==> config.mk <==
export PLATFORM = ihp-sg13g2
export DESIGN_NAME = result_display_driver
export DESIGN_NICKNAME = d
export VERILOG_FILES = /design/src/rtl/result_display_driver.sv
export SDC_FILE = /design/constraint.sdc
export NUM_CORES = 1
export LEC_CHECK = 0
export ABC_AREA = 1
export BUFFER_PORTS_ARGS = -buffer_cell sg13g2_buf_1
export CORE_AREA = 18 18 143 146
export DETAILED_ROUTE_END_ITERATION = 10
export DIE_AREA = 0 0 161 164
export HOLD_SLACK_MARGIN = 0.02
export PLACE_DENSITY = 0.62
export SLEW_MARGIN = 20
export SYNTH_ARGS = -nofsm -noshare
export SYNTH_HDL_FRONTEND = slang
export SYNTH_SLANG_ARGS = --single-unit
==> constraint.sdc <==
create_clock -name clk -period 2 [get_ports clk]
set_input_delay 0.4 -clock clk [delete_from_list [all_inputs] [get_ports clk]]
set_output_delay 0.4 -clock clk [all_outputs]
set_load 0.05 [all_outputs]
==> src/rtl/result_display_driver.sv <==
// result_display_driver
// Displays the arithmetic unit's 8-bit unsigned result, its status flag and
// its operation code on a 4-digit common-anode seven-segment display.
// A sequential double-dabble engine converts the result to BCD. The three
// decimal digits and the op-code digit are time-multiplexed.
//
// Ports:
//   clk     - system clock, rising edge
//   reset_n - asynchronous active-low reset
//   value   - unsigned result to display
//   flag    - status bit; shown on led and on the op-code decimal point
//   select  - operation code 0..3, shown as a digit
//   an      - digit enables, active-low (0 ones, 1 tens, 2 hundreds, 3 op code)
//   seg     - segments {g,f,e,d,c,b,a}, active-low
//   dp      - decimal point, active-low
//   led     - displayed flag, active-high
//   busy    - high while a conversion is in progress
module result_display_driver #(
    parameter int unsigned SCAN_DIV      = 50000,
    parameter bit          BLANK_LEADING = 1'b1
) (
    input  logic       clk,
    input  logic       reset_n,
    input  logic [7:0] value,
    input  logic       flag,
    input  logic [1:0] select,
    output logic [3:0] an,
    output logic [6:0] seg,
    output logic       dp,
    output logic       led,
    output logic       busy
);

    typedef enum logic [1:0] {
        ST_IDLE   = 2'd0,
        ST_CONV   = 2'd1,
        ST_UPDATE = 2'd2
    } state_t;

    localparam logic [19:0] PRESC_MAX = 20'(SCAN_DIV - 1);
    localparam logic [6:0]  SEG_BLANK = 7'b1111111;

    // Double-dabble correction for one BCD nibble
    function automatic logic [3:0] add3(input logic [3:0] nib);
        if (nib >= 4'd5) begin
            add3 = nib + 4'd3;
        end else begin
            add3 = nib;
        end
    endfunction

    // One engine step: correct every nibble, then shift the whole register left.
    // The 2-bit hundreds field never reaches 5, so its correction is the identity.
    function automatic logic [17:0] dabble_step(input logic [17:0] sr);
        logic [17:0] adj;
        adj = {sr[17:16], add3(sr[15:12]), add3(sr[11:8]), sr[7:0]};
        dabble_step = {adj[16:0], 1'b0};
    endfunction

    // Active-low glyph for a decimal digit; anything else is blank
    function automatic logic [6:0] glyph(input logic [3:0] d);
        case (d)
            4'd0:    glyph = 7'b1000000;
            4'd1:    glyph = 7'b1111001;
            4'd2:    glyph = 7'b0100100;
            4'd3:    glyph = 7'b0110000;
            4'd4:    glyph = 7'b0011001;
            4'd5:    glyph = 7'b0010010;
            4'd6:    glyph = 7'b0000010;
            4'd7:    glyph = 7'b1111000;
            4'd8:    glyph = 7'b0000000;
            4'd9:    glyph = 7'b0010000;
            default: glyph = SEG_BLANK;
        endcase
    endfunction

    state_t      state_r, state_next_s;
    logic        change_s, capture_s, step_s, commit_s;
    logic [7:0]  snap_value_r;
    logic [1:0]  snap_select_r;
    logic        snap_flag_r, snap_valid_r;
    logic [17:0] shift_r;
    logic [2:0]  cnt_r;
    logic [1:0]  disp_hund_r;
    logic [3:0]  disp_tens_r, disp_ones_r;
    logic [1:0]  disp_select_r;
    logic        disp_flag_r;
    logic        busy_r;
    logic [19:0] presc_r;
    logic [1:0]  digit_r;
    logic [3:0]  an_s, an_r;
    logic [6:0]  seg_s, seg_r;
    logic        dp_s, dp_r;

    assign change_s = (snap_valid_r == 1'b0) || (value != snap_value_r) ||
                      (select != snap_select_r) || (flag != snap_flag_r);

    // FSM state register
    always_ff @(posedge clk or negedge reset_n) begin
        if (!reset_n) begin
            state_r <= ST_IDLE;
        end else begin
            state_r <= state_next_s;
        end
    end

    // FSM next-state logic
    always_comb begin
        state_next_s = state_r;
        case (state_r)
            ST_IDLE: begin
                if (change_s) begin
                    state_next_s = ST_CONV;
                end else begin
                    state_next_s = ST_IDLE;
                end
            end
            ST_CONV: begin
                if (cnt_r == 3'd7) begin
                    state_next_s = ST_UPDATE;
                end else begin
                    state_next_s = ST_CONV;
                end
            end
            ST_UPDATE: state_next_s = ST_IDLE;
            default:   state_next_s = ST_IDLE;
        endcase
    end

    // FSM output strobes for the datapath
    always_comb begin
        capture_s = 1'b0;
        step_s    = 1'b0;
        commit_s  = 1'b0;
        case (state_r)
            ST_IDLE:   capture_s = change_s;
            ST_CONV:   step_s    = 1'b1;
            ST_UPDATE: commit_s  = 1'b1;
            default: begin
                capture_s = 1'b0;
                step_s    = 1'b0;
                commit_s  = 1'b0;
            end
        endcase
    end

    // Input snapshot and conversion engine
    always_ff @(posedge clk or negedge reset_n) begin
        if (!reset_n) begin
            snap_value_r  <= 8'd0;
            snap_select_r <= 2'd0;
            snap_flag_r   <= 1'b0;
            snap_valid_r  <= 1'b0;
            shift_r       <= 18'd0;
            cnt_r         <= 3'd0;
        end else if (capture_s) begin
            snap_value_r  <= value;
            snap_select_r <= select;
            snap_flag_r   <= flag;
            shift_r       <= {10'd0, value};
            cnt_r         <= 3'd0;
        end else if (step_s) begin
            shift_r <= dabble_step(shift_r);
            cnt_r   <= cnt_r + 3'd1;
        end else if (commit_s) begin
            snap_valid_r <= 1'b1;
        end else begin
            cnt_r <= cnt_r;
        end
    end

    // Display registers: BCD, select and flag change together, never partially
    always_ff @(posedge clk or negedge reset_n) begin
        if (!reset_n) begin
            disp_hund_r   <= 2'd0;
            disp_tens_r   <= 4'd0;
            disp_ones_r   <= 4'd0;
            disp_select_r <= 2'd0;
            disp_flag_r   <= 1'b0;
        end else if (commit_s) begin
            disp_hund_r   <= shift_r[17:16];
            disp_tens_r   <= shift_r[15:12];
            disp_ones_r   <= shift_r[11:8];
            disp_select_r <= snap_select_r;
            disp_flag_r   <= snap_flag_r;
        end else begin
            disp_flag_r <= disp_flag_r;
        end
    end

    // busy follows the state being entered, so it is high exactly in CONV/UPDATE
    always_ff @(posedge clk or negedge reset_n) begin
        if (!reset_n) begin
            busy_r <= 1'b0;
        end else begin
            busy_r <= (state_next_s != ST_IDLE);
        end
    end

    // Scan prescaler and digit index
    always_ff @(posedge clk or negedge reset_n) begin
        if (!reset_n) begin
            presc_r <= 20'd0;
            digit_r <= 2'd0;
        end else if (presc_r >= PRESC_MAX) begin
            presc_r <= 20'd0;
            digit_r <= digit_r + 2'd1;
        end else begin
            presc_r <= presc_r + 20'd1;
        end
    end

    // Content of the currently selected digit
    always_comb begin
        an_s  = 4'b1111;
        seg_s = SEG_BLANK;
        dp_s  = 1'b1;
        case (digit_r)
            2'd0: begin
                an_s  = 4'b1110;
                seg_s = glyph(disp_ones_r);
            end
            2'd1: begin
                an_s = 4'b1101;
                if (BLANK_LEADING && (disp_hund_r == 2'd0) && (disp_tens_r == 4'd0)) begin
                    seg_s = SEG_BLANK;
                end else begin
                    seg_s = glyph(disp_tens_r);
                end
            end
            2'd2: begin
                an_s = 4'b1011;
                if (BLANK_LEADING && (disp_hund_r == 2'd0)) begin
                    seg_s = SEG_BLANK;
                end else begin
                    seg_s = glyph({2'b00, disp_hund_r});
                end
            end
            2'd3: begin
                an_s  = 4'b0111;
                seg_s = glyph({2'b00, disp_select_r});
                dp_s  = ~disp_flag_r;
            end
            default: begin
                an_s  = 4'b1111;
                seg_s = SEG_BLANK;
                dp_s  = 1'b1;
            end
        endcase
    end

    // Registered display drive
    always_ff @(posedge clk or negedge reset_n) begin
        if (!reset_n) begin
            an_r  <= 4'b1111;
            seg_r <= SEG_BLANK;
            dp_r  <= 1'b1;
        end else begin
            an_r  <= an_s;
            seg_r <= seg_s;
            dp_r  <= dp_s;
        end
    end

    assign an   = an_r;
    assign seg  = seg_r;
    assign dp   = dp_r;
    assign led  = disp_flag_r;
    assign busy = busy_r;

endmodule

==> flow_metrics.env <==
export IMPL_yosys_area_top_type="dfrbpq_1"
export IMPL_yosysSeqAreaShare_pct=56.7
export IMPL_placed_cell_area_sq_mm=0.00713
export IMPL_p_per_area_mw_per_mm2=714
export IMPL_num_vias=2990
export IMPL_die_area_sq_mm=0.0264
export IMPL_max_freq_mhz=690
export IMPL_critPathKind="reg -> reg"
export IMPL_cts_root_buf="buf_4"
export IMPL_synth_seq_cells=79
export IMPL_cts_made_buffers=17
export IMPL_yosys_top_cells_area="dfrbpq_1, nand2_1, o21ai_1"
export IMPL_critPathLaunch="snap_value_r[0]$_DFFE_PN0P_"
export IMPL_diodes=0
export IMPL_drv_slew=0
export IMPL_worstSetupEndpointType="flop"
export IMPL_wl_metal2_microns=5590
export IMPL_leakage_uw=0.527
export IMPL_coreArea_sq_mm=0.0155
export IMPL_grt_overflow=0
export IMPL_wl_metal4_microns=169
export IMPL_status="complete, but fails checks"
export IMPL_hpwl_microns=7770
export IMPL_drt_iter0_markers=163
export IMPL_drive_above_1_share_pct=5.28
export IMPL_syn_nets=459
export IMPL_dr_pass1_iters=4
export IMPL_worstPathArrival_ns=1.64
export IMPL_ff2ff_path_depth=10
export IMPL_io_pins=27
export IMPL_cts_max_level=4
export IMPL_port_buffers=26
export IMPL_hold_class="in -> reg"
export IMPL_r2r_start="snap_value_r[0]$_DFFE_PN0P_"
export IMPL_grt_pass1_wl_microns=17400
export IMPL_hold_start="select[1]"
export IMPL_crit_fanout=8
export IMPL_place_congestion=0.447
export IMPL_synth_top_cell_area_share_pct=56.7
export IMPL_violations="max-fanout violations"
export IMPL_post_cts_setup_buffer_count=0
export IMPL_postSynthAreaPerCell_sq_um=15.3
export IMPL_crit_required_ns=2.19
export IMPL_drv_fanout=1
export IMPL_clock_sinks=79
export IMPL_min_period_over_period_pct=72.5
export IMPL_min_period_ns=1.45
export IMPL_yosys_warnings=1
export IMPL_rsz0062_at_grt="no"
export IMPL_core_rowCount=33
export IMPL_start_util_pct=44.0
export IMPL_cts_clk_slew_worst_paths_ns=0.03
export IMPL_cts_buffer_depth=2
export IMPL_setup_violations=0
export IMPL_final_cell_area_sq_mm=0.00753
export IMPL_drc=0
export IMPL_ir_drop_mv=7.81
export IMPL_nNetsFinal=525
export IMPL_cts_resized=0
export IMPL_synthCells=446
export IMPL_cts_hold_buf=0
export IMPL_skew_ns=0.00347
export IMPL_die_h_microns=164
export IMPL_start_kind="flop"
export IMPL_r2r_end="shift_r[0]$_DFFE_PN0P_"
export IMPL_finalHoldViolCount=0
export IMPL_wl_microns=10200
export IMPL_synth_flop_cell="dfrbpq_1"
export IMPL_fill_cells=930
export IMPL_grt_pass1_vias=3026
export IMPL_clk_latency_ns=0.33
export IMPL_ys_types=27
export IMPL_routedWlPerCell_microns=19.9
export IMPL_ant_nets=0
export IMPL_wl_metal3_microns=4420
export IMPL_tritoncts="built"
export IMPL_worst_slew_pin_slew_ns=0.369
export IMPL_drv_cap=0
export IMPL_grt_max_degree=17
export IMPL_viasPerCell=5.85
export IMPL_antenna_found_initial=0
export IMPL_num_tap_cells=0
export IMPL_synth_area_sq_mm=0.00682
export IMPL_slew_headroom_pct=85.3
export IMPL_min_path_cells=3
export IMPL_die_x_microns=161
export IMPL_reg2reg_slack_ns=0.55
export IMPL_whs_ns=0.269
export IMPL_min_to="snap_select_r[1]$_DFFE_PN0P_"
export IMPL_areaGrowthSynthToFinish_pct=10.4
export IMPL_track_usage_pct=5.70
export IMPL_fin_tns_setup_ns=0
==> kinds of logic after synthesis <==
logic type      share of synthesized area [%]
compound gates                           10.7
xor+xnor                                 1.49
buf+inv                                  7.87
flops                                    56.7
mux                                     0.266
simple gates                             23.0
==> routing by layer <==
| layer | track usage, % | vias to the layer above | part of all wire (%) |
|---|---|---|---|
| Metal3 | 8.65 | 51 | 43 |
| Metal4 | 0 | 0 | 1.7 |
| Metal2 | 15.0 | 1310 | 55 |
| Metal5 | 0 | - | 0 |
| Metal1 | - | 1629 | - |
==> registers in the layout (all words and copies together) (netlist names) <==
| register | count |
|---|---|
| shift_r | 18 |
| disp_hund_r | 2 |
| cnt_r | 3 |
| state_r | 2 |
| snap_select_r | 2 |
| disp_tens_r | 4 |
| busy | 1 |
| seg | 7 |
| led | 1 |
| presc_r | 16 |
| an | 4 |
| disp_ones_r | 4 |
| digit_r | 2 |
| snap_valid_r | 1 |
| snap_flag_r | 1 |
| dp | 1 |
| disp_select_r | 2 |
| snap_value_r | 8 |
==> critical path, stage by stage, from the launching register on <==
cell and delay [ns]:
dfrbpq_1 0.20, xnor2_1 0.10, nand3_1 0.08, nor4_1 0.15
nand3_1 0.15, nand2_2 0.13, inv_4 0.05, nor2_2 0.13
inv_4 0.07, buf_1 0.14, o21ai_1 0.12
==> worst max-delay path by stage <==
| stage | to | cells past startpoint |
|---|---|---|
| 6_report | shift_r[0]$_DFFE_PN0P_ | 10 |
| 5_1_grt | shift_r[0]$_DFFE_PN0P_ | 10 |
| 4_1_cts | shift_r[0]$_DFFE_PN0P_ | 10 |
| 3_3_place_gp | shift_r[14]$_DFFE_PN0P_ | 11 |
| 3_5_place_dp | shift_r[0]$_DFFE_PN0P_ | 11 |
| 2_1_floorplan | shift_r[17]$_DFFE_PN0P_ | 12 |
==> where the power goes <==
part | internal, uW | switching (uW) | total, uW
Clock | 603 | 388 | 992
Combinational | 449 | 883 | 1330
Sequential | 2850 | 201 | 3050
==> cell usage in the layout (no fill, tap or decap) <==
cell	instances
nor2_2	1
nand2_2	2
a221oi_1	2
buf_2	1
nand4_1	1
nor2_1	44
mux2_1	1
dfrbpq_1	79
inv_4	2
nor3_2	3
xor2_1	3
inv_1	81
buf_8	16
nand3_1	21
a21oi_1	25
o21ai_1	49
nand2_1	83
nor2b_1	3
xnor2_1	4
nand3b_1	2
nor3_1	17
buf_4	1
a21oi_2	1
nand2b_1	5
a21o_1	1
buf_1	53
nor4_1	10
==> metrics by stage <==
stage               instances  setup WS [ns]  util, %  total power, uW
finish                    511          0.550     48.6             5380
global route              511          0.379     48.6             5710
CTS                       511          0.578     48.6             5410
detailed placement        493          0.302     46.0             4400
global placement          493          0.350     46.0             4380
floorplan                 446          0.589        -             4060
==> synth_stat cells, types with 3 or more instances <==
cell	instances
a21oi_1	25
buf_2	3
dfrbpq_1	79
inv_1	80
nand2_1	83
nand2b_1	5
nand3_1	21
nor2_1	44
nor2b_1	3
nor3_1	17
nor3_2	3
nor4_1	10
o21ai_1	49
xnor2_1	4
xor2_1	3
==> layout make-up <==
| cell class | instances | area [sq um] | area share (%) |
|---|---|---|---|
| multi-input cells | 278 | 2410 | 32.0 |
| flip-flops and latches | 79 | 3870 | 51.4 |
| clock inverters | 1 | 5.44 | 0.0723 |
| repair buffers | 54 | 394 | 5.23 |
| clock buffers | 17 | 392 | 5.20 |
| inverters | 82 | 457 | 6.07 |
(Power assumes the default switching activity.)
